File: config.mk
export PLATFORM = asap7
export DESIGN_NAME = instruction_fetch
export DESIGN_NICKNAME = d
export VERILOG_FILES = /design/src/rtl/instruction_fetch.sv
export SDC_FILE = /design/constraint.sdc
export NUM_CORES = 1
export LEC_CHECK = 0
export ABC_AREA = 1
export BUFFER_PORTS_ARGS = -buffer_cell BUFx2_ASAP7_75t_R
export CORE_MARGIN = 1
export CORE_UTILIZATION = 62
export CORNER = BC
export CTS_CLUSTER_DIAMETER = 30
export DETAILED_ROUTE_END_ITERATION = 12
export HOLD_SLACK_MARGIN = 10.0
export MAX_ROUTING_LAYER = M5
export PLACE_DENSITY = 0.89
export SKIP_LAST_GASP = 1
export SYNTH_ARGS = -nofsm -noshare
export SYNTH_HDL_FRONTEND = slang
export SYNTH_SLANG_ARGS = --single-unit
File: constraint.sdc
# times in ps, capacitances in fF
create_clock -name clk -period 630 [get_ports clk]
set_clock_uncertainty 5 [all_clocks]
set_input_delay 126 -clock clk [delete_from_list [all_inputs] [get_ports clk]]
set_output_delay 126 -clock clk [all_outputs]
set_load 5 [all_outputs]
File: src/rtl/instruction_fetch.sv
// rtl/instruction_fetch.sv - instruction fetch stage: PC register, IF/ID latch and BOOT/RUN/HALT control
module instruction_fetch #(
    parameter logic [63:0] RESET_PC  = 64'd0,
    parameter int          MEM_BYTES = 16
) (
    input  logic        clk,
    input  logic        reset,
    output logic [63:0] Inst_Address,
    input  logic [31:0] Instruction,
    input  logic        stall,
    input  logic        flush,
    input  logic [63:0] branch_target,
    output logic [63:0] if_id_pc,
    output logic [31:0] if_id_inst,
    output logic        if_id_valid,
    output logic        fetch_error,
    output logic        halted
);

    typedef enum logic [1:0] {
        ST_BOOT = 2'd0,
        ST_RUN  = 2'd1,
        ST_HALT = 2'd2
    } state_t;

    localparam logic [64:0] MEM_LIMIT = 65'(MEM_BYTES);

    state_t      state_q, state_d;
    logic [63:0] pc_q, pc_d;
    logic [63:0] if_id_pc_q, if_id_pc_d;
    logic [31:0] if_id_inst_q, if_id_inst_d;
    logic        if_id_valid_q, if_id_valid_d;
    logic        fetch_error_q, fetch_error_d;

    logic [64:0] pc_end;
    logic        pc_legal;

    // One extra bit so a PC near 2^64 cannot wrap into the legal range.
    assign pc_end   = {1'b0, pc_q} + 65'd4;
    assign pc_legal = (pc_q[1:0] == 2'b00) && (pc_end <= MEM_LIMIT);

    always_comb begin
        state_d       = state_q;
        pc_d          = pc_q;
        if_id_pc_d    = if_id_pc_q;
        if_id_inst_d  = if_id_inst_q;
        if_id_valid_d = if_id_valid_q;
        fetch_error_d = fetch_error_q;

        unique case (state_q)
            ST_BOOT: begin
                if_id_valid_d = 1'b0;
                state_d       = ST_RUN;
            end
            ST_RUN: begin
                if (flush) begin
                    pc_d          = branch_target;
                    if_id_valid_d = 1'b0;
                end else if (stall) begin
                    state_d = ST_RUN;
                end else if (pc_legal) begin
                    if_id_inst_d  = Instruction;
                    if_id_pc_d    = pc_q;
                    if_id_valid_d = 1'b1;
                    pc_d          = pc_q + 64'd4;
                end else begin
                    state_d       = ST_HALT;
                    fetch_error_d = 1'b1;
                    if_id_valid_d = 1'b0;
                end
            end
            ST_HALT: begin
                if_id_valid_d = 1'b0;
                if (flush) begin
                    pc_d          = branch_target;
                    fetch_error_d = 1'b0;
                    state_d       = ST_RUN;
                end
            end
            default: begin
                state_d       = ST_BOOT;
                if_id_valid_d = 1'b0;
            end
        endcase
    end

    always_ff @(posedge clk or negedge reset) begin
        if (!reset) begin
            state_q       <= ST_BOOT;
            pc_q          <= RESET_PC;
            if_id_pc_q    <= 64'd0;
            if_id_inst_q  <= 32'd0;
            if_id_valid_q <= 1'b0;
            fetch_error_q <= 1'b0;
        end else begin
            state_q       <= state_d;
            pc_q          <= pc_d;
            if_id_pc_q    <= if_id_pc_d;
            if_id_inst_q  <= if_id_inst_d;
            if_id_valid_q <= if_id_valid_d;
            fetch_error_q <= fetch_error_d;
        end
    end

    assign Inst_Address = pc_q;
    assign if_id_pc     = if_id_pc_q;
    assign if_id_inst   = if_id_inst_q;
    assign if_id_valid  = if_id_valid_q;
    assign fetch_error  = fetch_error_q;
    assign halted       = (state_q == ST_HALT);

endmodule
* Word level (Yosys, flattened, before mapping)
Index checks and enable logic that the tools add are counted.
** Operators by class
- Add/sub/neg operators :: 2
- Magnitude comparators :: 1
- Equality and inequality tests :: 9
- Multiplexer cells :: 19
- Bitwise gates (word level) :: 2
- Reductions and logical operators :: 8
** Operators by type and width (number)
- $mux 64 :: 4
- $pmux 64 s2 :: 1
- $add 64x3->65 const B :: 1
- $le 65x5->1 const B :: 1
- $add 64x3->64 const B :: 1
- $ne 3x3->1 const B :: 3
- $mux 1 :: 8
- $mux 2 :: 4
- $ne 2x2->1 const B :: 4
- $reduce_and 4->1 :: 2
- $pmux 2 s3 :: 1
- $reduce_and 5->1 :: 1
- $logic_not 2->1 :: 2
- $reduce_and 3->1 :: 1
- $eq 2x1->1 const B :: 1
- $eq 2x2->1 const B :: 1
- $not 1->1 :: 2
- $pmux 1 s2 :: 1
- $reduce_bool 2->1 :: 1
- $logic_and 1x1->1 :: 1
** Word-level totals
- Bits in registers :: 164
- Input bits :: 100
- Output and inout port bits :: 163
- Logic and storage cells :: 47

* Depth between registers and ports, before layout
Gate-level depths: netlist of the first run.
- Depth after elaboration :: 7
- Mapped depth :: 18

* Worst setup path before layout of the first run
Ideal clock, no wire load.
- Kind :: register to register
- Start :: register pc_q[2], in the netlist Inst_Address[2]
- End :: register if_id_pc_q[0], in the netlist if_id_pc[0]
- Data arrival time :: 348.8 ps
- Required time :: 610.3 ps
- Setup slack :: 261.5 ps
- Cell stages (with the launch flop) :: 17
- Path through :: DFFASRHQNx1 -> NOR2x2 -> NAND2x2 -> NOR2x1 -> NAND2x1 -> NOR2x1 -> NAND2x1 -> NOR2x1 -> XOR2x2 -> NOR2x1 -> NAND2x1 -> NOR3x1 -> INVx1 -> NOR2x2 -> NAND2x2 -> BUFx2 -> AND2x2
** Between the ends
- Cells in the longest elaborated chain, start to end :: 4
** RTL lines
- from (decl) :: line 29 : logic [63:0] pc_q, pc_d;
- from (signal assigned) :: line 97 : pc_q <= pc_d;
- $add 64x3->65 :: line 39 : assign pc_end = {1'b0, pc_q} + 65'd4;
- $le 65x5->1 :: line 40 : assign pc_legal = (pc_q[1:0] == 2'b00) && (pc_end <= MEM_LIMIT);
- $logic_and 1x1->1 :: line 40
- $reduce_and 4->1 (no line)
- to (signal assigned) :: line 98 : if_id_pc_q <= if_id_pc_d;
- to (decl) :: line 30 : logic [63:0] if_id_pc_q, if_id_pc_d;
No other way between the ends.
A chain may end at the register's enable or synchronous reset.

* Final worst setup path of the first run
- Start :: register pc_q[2], in the netlist Inst_Address[2]
- End :: register pc_q[37], in the netlist Inst_Address[37]
** Between the ends
- Cells in the longest elaborated chain, start to end :: 5
- Elaborated cells on any way between the ends :: 10
- Those cells by class :: add/sub (2); order compare (1); eq/ne (1); mux (4); reduce/logical (2)
** RTL lines (line)
- $add 64x3->65 / $add 64x3->64 (equally long branches) :: 39, 65
- $le 65x5->1 / $mux 64 (equally long branches) :: 40, 61
- $logic_and 1x1->1 / $mux 64 (equally long branches) :: 40, 59
- $ne 3x3->1 (no line) / $mux 64 (equally long branches)
- $reduce_and 4->1 (no line) / $pmux 64 s2 (equally long branches)
Parallel ways exist; a longest one is shown, timed or not. The select of a mux whose other input is x is not followed.

==> flow_summary.toml, run 1 <==
[yosys]
async_flop_share_pct = 100.0
ys_seq_area_share_pct = 34.76
synth.lib_cells_used.distinct = 25
ys_ff_latch = 164
syn_avg_cell_area_sq_um = 0.1238
synth_ff_type = "DFFASRHQNx1_ASAP7_75t_R"
syn-instance-count = 1444
synth.cell_area_sq_um = 178.8
synthesis.yosys.warnings = 1

[routing]
route.detailed.wl_per_inst_um = 2.061
totalWireLength_mm = 4.083
first_pass_iters = 4
num_vias = 13510
antenna_left = 0
detail_route.vias_per_cell = 6.820
first_iter_violations = 387
drt_drc_violations_left = 0

[final_layout]
layout.area.seq_sq_um = 62.17
diodes = 0
drive_above_1_share_pct = 27.79
area_growth_from_synthesis_to_layout_pct = 17.85
area_of_combinational_cells_with_multiple_inputs_sq_um = 102.7
layout_common_cells = "BUFx2_ASAP7_75t_R, NAND2x1_ASAP7_75t_R, INVx1_ASAP7_75t_R, NOR2x1_ASAP7_75t_R, OAI21x1_ASAP7_75t_R"
final_cell_area_sq_um = 210.8
final_nets = 1945
fillCellCount = 1444
commonest_non_fill_non_tap_cell_in_the_layout = "BUFx2_ASAP7_75t_R"
finalNonFillerCells = 1981

[clocking]
worst_skew_late_latency_ps = 64
tritoncts_clock_tree = "done"
clock_sink_count = 164
tritoncts.num_buffers = 17
clk_transition_reported_paths_ps = 14
h-tree-depth = 4
cts_setup_buffers = 0
cts.hold.buffers_added = 0
clock_path_buffers = 2
cts-resized-gates = 0
clock_tree.root_cell = "BUFx4_ASAP7_75t_R"

[sta]
grt_setup_unrepaired = "false"
period_share_pct = 72.01
worst_slew_margin_rel_pct = 9.425
tightestPinTransition_ps = 289.8
report.final.hold_viol_count = 0
timing.final.ws_setup_ps = 176.3
timing.final.crit_period_ps = 453.7
finalMaxSlewViolations = 0
setup_tns_ps = 0
clock.fmax_mhz = 2204
final-setup-viol-count = 0

[power]
internal_power_uw = 920.1
switchingPower_uw = 988.7
static-leakage-power_nw = 110.7
fin_total_pwr_mw = 1.909
power_density_nw_per_um2 = 9057
p_sw_share_pct = 51.79
combPwrFrac_pct = 58.1
vdd_ir_drop_max_mv = 3.586
pwr-share-clk_pct = 17.5
sequentialPowerShare_pct = 24.4

[floorplan]
die_area_sq_um = 360.4
rows = 62
die_y_um = 18.98
initial_utilization_pct = 63.01
die-width_um = 18.98
io_pins = 263
core_area_sq_um = 283.8

[placement]
detailed_place_hpwl_mm = 3.231
post-place-ws_ps = 182.6
place.gp.congestion = 0.6880
dpl-instance-area_sq_um = 205.7
post-place-cells = 1950
numPortBuffers = 262

[critical_path]
crit_arrival_ps = 507
critical_path.cell_chain = "NOR2x2, NAND2x2, NOR2x1, NAND2x1, NOR2x1, NAND2x1, NOR2x1, XOR2x2, NOR2x1, NAND2x1, NOR2x1, NAND2x1, NOR3x2, BUFx3, OAI21x1, NAND2x1"
startpoint_type = "flop"
timing.critical_path.slowest_cell_delay_ps = 56
critical_path.max_fanout = 35
setup_crit_end_kind = "flop"
path_buf_inv = 1
worst_path_max_delay_cell = "NOR3x2_ASAP7_75t_R"
critPathRequiredTime_ps = 683
timing.setup.critical_path_class = "reg2reg"
category_of_cells_accounting_for_the_largest_share_of_critical_path_delay = "simple AND/OR/NAND/NOR gates"

[grt]
grt_pass1_wl_mm = 6.395
grt_pass1_vias = 12206
grt_util_all_layers_pct = 17.89
grt.overflow.total = 0
grt_start_max_net_pins = 80

[job]
maxCapViolCount = 0

[outcome]
outcome = "finished, final reports clean"

[worst_hold_path]
path_category_of_the_worst_min_delay_check = "reg2reg"
-- tightest hold or removal path, cell delays in order, from the launching register on --
cell	delay, ps
DFFASRHQNx1_ASAP7_75t_R	38
INVx1_ASAP7_75t_R	8
OAI21x1_ASAP7_75t_R	6
NAND2x1_ASAP7_75t_R	6
-- sequential cells by signal, indices dropped and copies added, names as in the netlist --
signal,count
Inst_Address,64
if_id_pc,64
if_id_inst,32
state_q,2
fetch_error,1
if_id_valid,1
-- final cells by class --
class / count / share of cell area, %
clock buffer: 18 / 1.633
tap: 124 / 1.716
tie: 164 / 3.403
clock inverter: 13 / 0.7817
multi-input combinational: 1003 / 48.73
timing repair buffer: 276 / 9.678
inverter: 219 / 4.559
sequential: 164 / 29.50
-- through the flow --
stage          hold slack, ps  util [%]
2_1_floorplan           39.32         -
3_3_place_gp            40.09     72.46
3_5_place_dp            40.32     72.46
4_1_cts                 40.63     74.26
5_1_grt                 41.54     74.26
6_report                40.31     74.26
-- cell families (layout without fill, tap and decap cells) --
kind of cell / after synthesis / after routing / share of synthesized area (%)
AOI/OAI and AO/OA: 266 / 266 / 16.26
xor gates and xnor gates: 51 / 51 / 4.574
buffers and inverters: 276 / 526 / 7.810
DFF: 164 / 164 / 34.76
other: 1 / 164 / 0.02446
and+or+nand+nor: 686 / 686 / 36.57
-- final timing paths --
| kind | from | to | slack, ps | depth (start not counted) |
|---|---|---|---|---|
| min reg2reg | if_id_inst[14] | if_id_inst[14] | 40 | 3 |
| max | Inst_Address[2] | Inst_Address[37] | 176 | 16 |
| max in group asynchronous | reset | if_id_pc[52] | 444 | 2 |
| max reg2reg | Inst_Address[2] | Inst_Address[37] | 176 | 16 |
| min in group asynchronous | reset | Inst_Address[3] | 75 | 1 |
| min | if_id_inst[14] | if_id_inst[14] | 40 | 3 |
-- synthesized netlist by cell type, types with 3 or more instances --
cell                       n  area (sq um)
AND3x1_ASAP7_75t_R        13         1.137
INVx1_ASAP7_75t_R        218         9.535
NAND2x2_ASAP7_75t_R        5        0.7290
XOR2x2_ASAP7_75t_R        51         8.179
NAND2x1_ASAP7_75t_R      250         21.87
AO21x1_ASAP7_75t_R        66         5.774
OA21x2_ASAP7_75t_R         4        0.4082
BUFx2_ASAP7_75t_R         42         3.062
AND2x2_ASAP7_75t_R       135         11.81
AOI21x1_ASAP7_75t_R       17         1.983
OAI21x1_ASAP7_75t_R      177         20.65
OR2x2_ASAP7_75t_R          3        0.2624
NOR2x1_ASAP7_75t_R       205         17.93
NOR3x1_ASAP7_75t_R         7         1.123
NAND3x1_ASAP7_75t_R       54         8.661
NOR2x2_ASAP7_75t_R         6        0.8748
DFFASRHQNx1_ASAP7_75t_R  164         62.17
AND4x1_ASAP7_75t_R         6        0.6124
BUFx3_ASAP7_75t_R         15         1.312
-- metal layers --
metal | track usage (%) | wire [um] | vias to the layer above
M7 | - | 0 | -
M6 | - | 0 | 0
M5 | 3.315 | 144 | 0
M4 | 2.987 | 493 | 163
M3 | 28.24 | 2026 | 1061
M2 | 32.42 | 1418 | 7227
M1 | - | - | 5059
-- power by group through the flow --
stage | registers [mW] | logic, mW | clock network (mW)
3_5_place_dp | 0.472 | 1.10 | 0
2_1_floorplan | 0.456 | 0.930 | 0
6_report | 0.466 | 1.11 | 0.334
4_1_cts | 0.465 | 1.11 | 0.336
5_1_grt | 0.470 | 1.15 | 0.347
3_3_place_gp | 0.470 | 1.09 | 0
(Power assumes the default switching activity.)
==> run 2: changes to the inputs <==
Settings changed: CORE_UTILIZATION 62 to 52, PLACE_DENSITY 0.89 to 0.8.
Clock period 630 ps to 365 ps, I/O delays scaled along.
==> run 2 against run 1 <==
Effect of this change: the run now ends with setup timing unresolved; total power grew 83%; combinational power up 90%; cell area grew 7.0%; first-iteration DRC count shrank 19%; setup slack worse by 180 ps; global-route usage fell by 1.8 points; maximum frequency increased by 22%; flip-flop and latch count did not move; clock-buffer cell count up 1; non-clock buffer count increased by 97; critical endpoint is now if_id_pc[56]; largest cell class unchanged; largest power group unchanged.
==> flow_summary.toml, run 2 (synthesized netlist as in run 1, its figures left out) <==
[outcome]
outcome = "finished with violations"
violations = "setup timing"

[final_layout]
commonest_non_fill_non_tap_cell_in_the_layout = "BUFx2_ASAP7_75t_R"
layout_common_cells = "BUFx2_ASAP7_75t_R, NAND2x1_ASAP7_75t_R, INVx1_ASAP7_75t_R, NOR2x1_ASAP7_75t_R, OAI21x1_ASAP7_75t_R"
final_nets = 2042
area_growth_from_synthesis_to_layout_pct = 26.11
drive_above_1_share_pct = 32.87
diodes = 0
fillCellCount = 1754

[clocking]
h-tree-depth = 4
tritoncts.num_buffers = 17
clk_transition_reported_paths_ps = 14
cts.hold.buffers_added = 0
worst_skew_late_latency_ps = 65
clock_tree.root_cell = "BUFx4_ASAP7_75t_R"
clock_path_buffers = 2
tritoncts_clock_tree = "done"
clock_sink_count = 164

[sta]
worst_slew_margin_rel_pct = 46.10
final-setup-viol-count = 64
period_share_pct = 101.5
tightestPinTransition_ps = 172.5
clock.fmax_mhz = 2699
finalMaxSlewViolations = 0
grt_setup_unrepaired = "true"
timing.final.crit_period_ps = 370.5
final.hold.worst_slack_ps = 10.60
timing.final.ws_setup_ps = -5.487
setup_tns_ps = -222.0
report.final.hold_viol_count = 0

[grt]
grt.overflow.total = 0
m3_usage_pct = 25.22
grt_pass1_wl_mm = 6.718
gr-max-usage-layer = "M2"
grt_util_all_layers_pct = 16.10
grt_use_m2_pct = 29.48
grt_start_max_net_pins = 54
grt_pass1_vias = 12711
globalRoutem4Util_pct = 2.723

[power]
vdd_ir_drop_max_mv = 5.437
power_density_nw_per_um2 = 15510
internal_power_mw = 1.732
static-leakage-power_nw = 127.9
fin_total_pwr_mw = 3.498
p_sw_share_pct = 50.47
combPwrFrac_pct = 60.2
sequentialPowerShare_pct = 22.5
switchingPower_mw = 1.765
pwr-share-clk_pct = 17.3

[placement]
numPortBuffers = 262
place.gp.congestion = 0.7077
detailed_place_hpwl_mm = 3.488

[floorplan]
core_area_sq_um = 339.1
rows = 68
die_y_um = 20.55
die-width_um = 20.55
initial_utilization_pct = 52.74
io_pins = 263
die_area_sq_um = 422.1

[critical_path]
critical_path.max_fanout = 30
crit_arrival_ps = 414
critPathRequiredTime_ps = 408
startpoint_type = "flop"
timing.setup.critical_path_class = "reg2reg"
setup_crit_end_kind = "flop"

[routing]
drt_drc_violations_left = 0
first_pass_iters = 4
detail_route.vias_per_cell = 6.724
antenna_left = 0
num_vias = 14046
first_iter_violations = 314
totalWireLength_mm = 4.453
route.detailed.wl_per_inst_um = 2.132

[job]
maxCapViolCount = 0

[worst_hold_path]
path_category_of_the_worst_min_delay_check = "in2async"
==> run 2: cell count changes in the layout (fill, tap and decap cells not counted), sizes merged <==
cell / before / now
INV: 230 / 228
BUF: 294 / 392
==> run 2: power groups by stage <==
stage               combinational, mW  clock, mW  sequential [mW]
global route                     2.18      0.629            0.795
detailed placement               1.97          0            0.809
global placement                 1.96          0            0.807
floorplan                        1.60          0            0.788
finish                           2.11      0.605            0.787
CTS                              2.01      0.610            0.793
==> run 2: worst paths after layout <==
path	from	end	slack [ps]	cells past startpoint
hold reg to reg	if_id_inst[21]	if_id_inst[21]	40	3
hold / removal	reset	if_id_inst[19]	11	1
setup / recovery	Inst_Address[11]	if_id_pc[56]	-5	16
max in group asynchronous	reset	Inst_Address[43]	227	2
min in group clk	branch_target[1]	Inst_Address[1]	17	2
setup reg to reg	Inst_Address[11]	if_id_pc[56]	-5	16
==> run 2: what timing repair did <==
item | CTS | global route
resized for setup | 6 | 36
pin swaps | 2 | 27
setup endpoints to repair | 19 | 161
cloned | 0 | 4
setup buffers | 11 | 41
==> run 2: final cells by class <==
class	instances	area, sq um	share of cell area, %
clock inverters	11	1.545	0.6852
multi-input cells	1003	105.2	46.65
inverters	219	9.652	4.280
well taps	136	3.966	1.758
tie cells	164	7.173	3.181
flip-flops and latches	164	62.17	27.56
clock buffers	19	3.776	1.674
repair buffers	373	32.03	14.20
==> run 2: per-layer routing <==
layer,wire [um],vias to the layer above
M5,134,0
M1,-,5241
M2,1586,7610
M3,2229,1037
M4,502,158
M6,0,0
M7,0,-
==> run 2: per-stage QoR <==
step,setup WS (ps),std cells,utilization [%],cell area (sq um)
finish,-5.487,2089,66.52,225.5
CTS,-1.628,2044,64.26,217.9
global placement,4.207,2003,62.29,211.2
global route,-13.76,2089,66.52,225.5
floorplan,0.8981,1607,-,186.0
detailed placement,-1.108,2003,62.29,211.2
==> run 2: worst max-delay path, stage by stage (launching register included) <==
cell and delay [ps]:
DFFASRHQNx1_ASAP7_75t_R 53, NOR2x1_ASAP7_75t_R 20, NAND2x1_ASAP7_75t_R 19, NOR2x1_ASAP7_75t_R 21, NAND3x1_ASAP7_75t_R 25, NOR2x1_ASAP7_75t_R 20
AND2x2_ASAP7_75t_R 25, XOR2x2_ASAP7_75t_R 30, NOR2x1_ASAP7_75t_R 10, NAND2x1_ASAP7_75t_R 11, NOR3x1_ASAP7_75t_R 20, INVx2_ASAP7_75t_R 11
NOR2x2_ASAP7_75t_R 12, BUFx6f_ASAP7_75t_R 15, NAND2x2_ASAP7_75t_R 9, BUFx6f_ASAP7_75t_R 21, AND2x2_ASAP7_75t_R 18
==> run 3: changes to the inputs <==
Settings changed: CORE_ASPECT_RATIO set to 2.
==> run 3 against run 2 <==
Effect of this change: the run still ends with setup timing unresolved; flip-flop and latch count unchanged; critical path depth up 1; first-iteration DRC count shrank 13%; setup slack worse by 9.1 ps; critical path type unchanged; largest cell class unchanged.
==> flow_summary.toml, run 3 (synthesized netlist as in run 1, its figures left out) <==
[final_layout]
drive_above_1_share_pct = 34.83
layout_common_cells = "BUFx2_ASAP7_75t_R, NAND2x1_ASAP7_75t_R, INVx1_ASAP7_75t_R, NOR2x1_ASAP7_75t_R, OAI21x1_ASAP7_75t_R"
commonest_non_fill_non_tap_cell_in_the_layout = "BUFx2_ASAP7_75t_R"
final_util_pct = 70.11
area_growth_from_synthesis_to_layout_pct = 32.80
final_nets = 2085
fillCellCount = 1581
diodes = 0

[outcome]
outcome = "finished with violations"
violations = "setup timing"

[placement]
detailed_place_hpwl_mm = 3.849
numPortBuffers = 262
place.gp.congestion = 0.7089

[floorplan]
die_y_um = 28.23
die-width_um = 15.11
io_pins = 263
core_area_sq_um = 338.7
die_area_sq_um = 426.6
initial_utilization_pct = 52.80
rows = 96

[worst_hold_path]
holdCritStartpoint = "branch_target[0]"
hold_path_depth = 2
path_category_of_the_worst_min_delay_check = "in2reg"
hold-path-endpoint = "Inst_Address[0]"

[power]
p_sw_share_pct = 49.64
pwr-share-clk_pct = 22.2
static-leakage-power_nw = 139.1
vdd_ir_drop_max_mv = 5.589
switchingPower_mw = 1.912
internal_power_mw = 1.939
power_density_nw_per_um2 = 16210
sequentialPowerShare_pct = 20.7
combPwrFrac_pct = 57.1

[critical_path]
crit_arrival_ps = 430
critical_path.max_fanout = 22
reg2reg_depth = 17
critPathRequiredTime_ps = 415
reg2reg_setup_slack_ps = -15
reg2reg_to = "Inst_Address[13]"
worstReg2RegStart = "Inst_Address[8]"
startpoint_type = "flop"
setup_crit_end_kind = "flop"
timing.setup.critical_path_class = "reg2reg"

[sta]
finalMaxSlewViolations = 0
final.hold.worst_slack_ps = 18.81
timing.final.ws_setup_ps = -14.60
grt_setup_unrepaired = "true"
worst_slew_margin_rel_pct = 34.51
tightestPinTransition_ps = 209.6
report.final.hold_viol_count = 0
period_share_pct = 104.0
clock.fmax_mhz = 2634
final-setup-viol-count = 159
timing.final.crit_period_ps = 379.6

[clocking]
clock_tree.root_cell = "BUFx8_ASAP7_75t_R"
worst_skew_late_latency_ps = 63
clock_sink_count = 164
clock_path_buffers = 2
h-tree-depth = 4
clk_transition_reported_paths_ps = 14
tritoncts_clock_tree = "done"
tritoncts.num_buffers = 17
cts.hold.buffers_added = 0

[grt]
grt_start_max_net_pins = 65
grt_pass1_vias = 13297
grt_use_m2_pct = 25.36
gr-max-usage-layer = "M3"
globalRoutem4Util_pct = 3.668
grt_pass1_wl_mm = 7.118
grt_util_all_layers_pct = 17.48
grt.overflow.total = 0
m3_usage_pct = 30.83

[routing]
drt_drc_violations_left = 0
num_vias = 14444
antenna_left = 0
totalWireLength_mm = 5.114
first_pass_iters = 6
first_iter_violations = 272
detail_route.vias_per_cell = 6.595
route.detailed.wl_per_inst_um = 2.335

[job]
maxCapViolCount = 0
[run 3: cell count changes in the layout (fill, tap and decap cells not counted), moves of 7 or more]
cell,before,now
BUFx3_ASAP7_75t_R,79,101
BUFx10_ASAP7_75t_R,17,0
BUFx16f_ASAP7_75t_R,3,19
BUFx6f_ASAP7_75t_R,22,37
BUFx12f_ASAP7_75t_R,4,11
NOR2x1_ASAP7_75t_R,198,191
NOR2x2_ASAP7_75t_R,13,20
[run 3: worst max-delay path, cell delays in order, from the launching register on]
cell and delay [ps]:
DFFASRHQNx1_ASAP7_75t_R 55, NOR2x1_ASAP7_75t_R 19, BUFx3_ASAP7_75t_R 17, NAND2x1_ASAP7_75t_R 11, NOR2x1_ASAP7_75t_R 17, NAND3x2_ASAP7_75t_R 27
NOR2x2_ASAP7_75t_R 18, NAND2x1_ASAP7_75t_R 14, XOR2x2_ASAP7_75t_R 30, BUFx6f_ASAP7_75t_R 14, NOR2x2_ASAP7_75t_R 10, NAND2x2_ASAP7_75t_R 10
NOR2x1_ASAP7_75t_R 10, NAND2x1_ASAP7_75t_R 18, NOR3x2_ASAP7_75t_R 26, BUFx12f_ASAP7_75t_R 22, OAI21x1_ASAP7_75t_R 16, NAND2x1_ASAP7_75t_R 9
[run 3: cell type report]
class / count / area [sq um] / share of cell area (%)
timing repair buffer: 416 / 37.73 / 15.89
clock inverter: 15 / 4.228 / 1.780
multi-input combinational: 1003 / 105.6 / 44.48
inverter: 219 / 9.637 / 4.058
tap: 192 / 5.599 / 2.357
tie: 164 / 7.173 / 3.020
clock buffer: 17 / 5.307 / 2.235
sequential: 164 / 62.17 / 26.18
[run 3: power groups by stage]
stage / logic, mW / clock network, mW / registers [mW]
after floorplan: 1.60 / 0 / 0.788
after global placement: 2.00 / 0 / 0.810
after detailed placement: 2.01 / 0 / 0.811
after CTS: 2.04 / 0.861 / 0.800
after global routing: 2.26 / 0.884 / 0.805
final: 2.20 / 0.855 / 0.799
[run 3: worst max path at each step]
stage                           from               end  slack, ps  cells after the start
floorplan            Inst_Address[2]       if_id_pc[0]        0.9                     16
global placement     Inst_Address[2]  Inst_Address[18]         -9                     18
detailed placement   Inst_Address[2]  Inst_Address[13]        -13                     18
CTS                 Inst_Address[19]    if_id_inst[12]         -1                     16
global route         Inst_Address[8]    if_id_inst[21]        -19                     19
finish               Inst_Address[8]  Inst_Address[13]        -15                     17
[run 3: stage by stage]
step                      setup WS [ps]  total power, mW  cell area, sq um  instances  TNS, ps
after global placement           -8.792            2.809             214.1       2075   -314.3
after floorplan                  0.8981            2.393             186.0       1607        0
final                            -14.60            3.850             237.5       2190    -1243
after detailed placement         -12.80            2.824             214.1       2075   -779.4
after global routing             -18.57            3.952             237.5       2190    -2009
after CTS                        -1.027            3.699             225.1       2119   -2.947
[run 3: per-layer routing]
| layer | up-vias | share of wire, % | wire [um] |
|---|---|---|---|
| M2 | 7834 | 28 | 1420 |
| M4 | 193 | 11 | 550 |
| M5 | 0 | 6.6 | 339 |
| M3 | 1085 | 55 | 2803 |
| M6 | 0 | 0 | 0 |
| M7 | - | 0 | 0 |
| M1 | 5332 | - | - |
[run 3: timing repair]
action	in CTS	in global routing
pin swaps	7	90
setup buffers	12	57
endpoints found under the hold margin	0	0
endpoints found under the setup margin	162	162
cloned	0	15
gates resized for setup	7	92
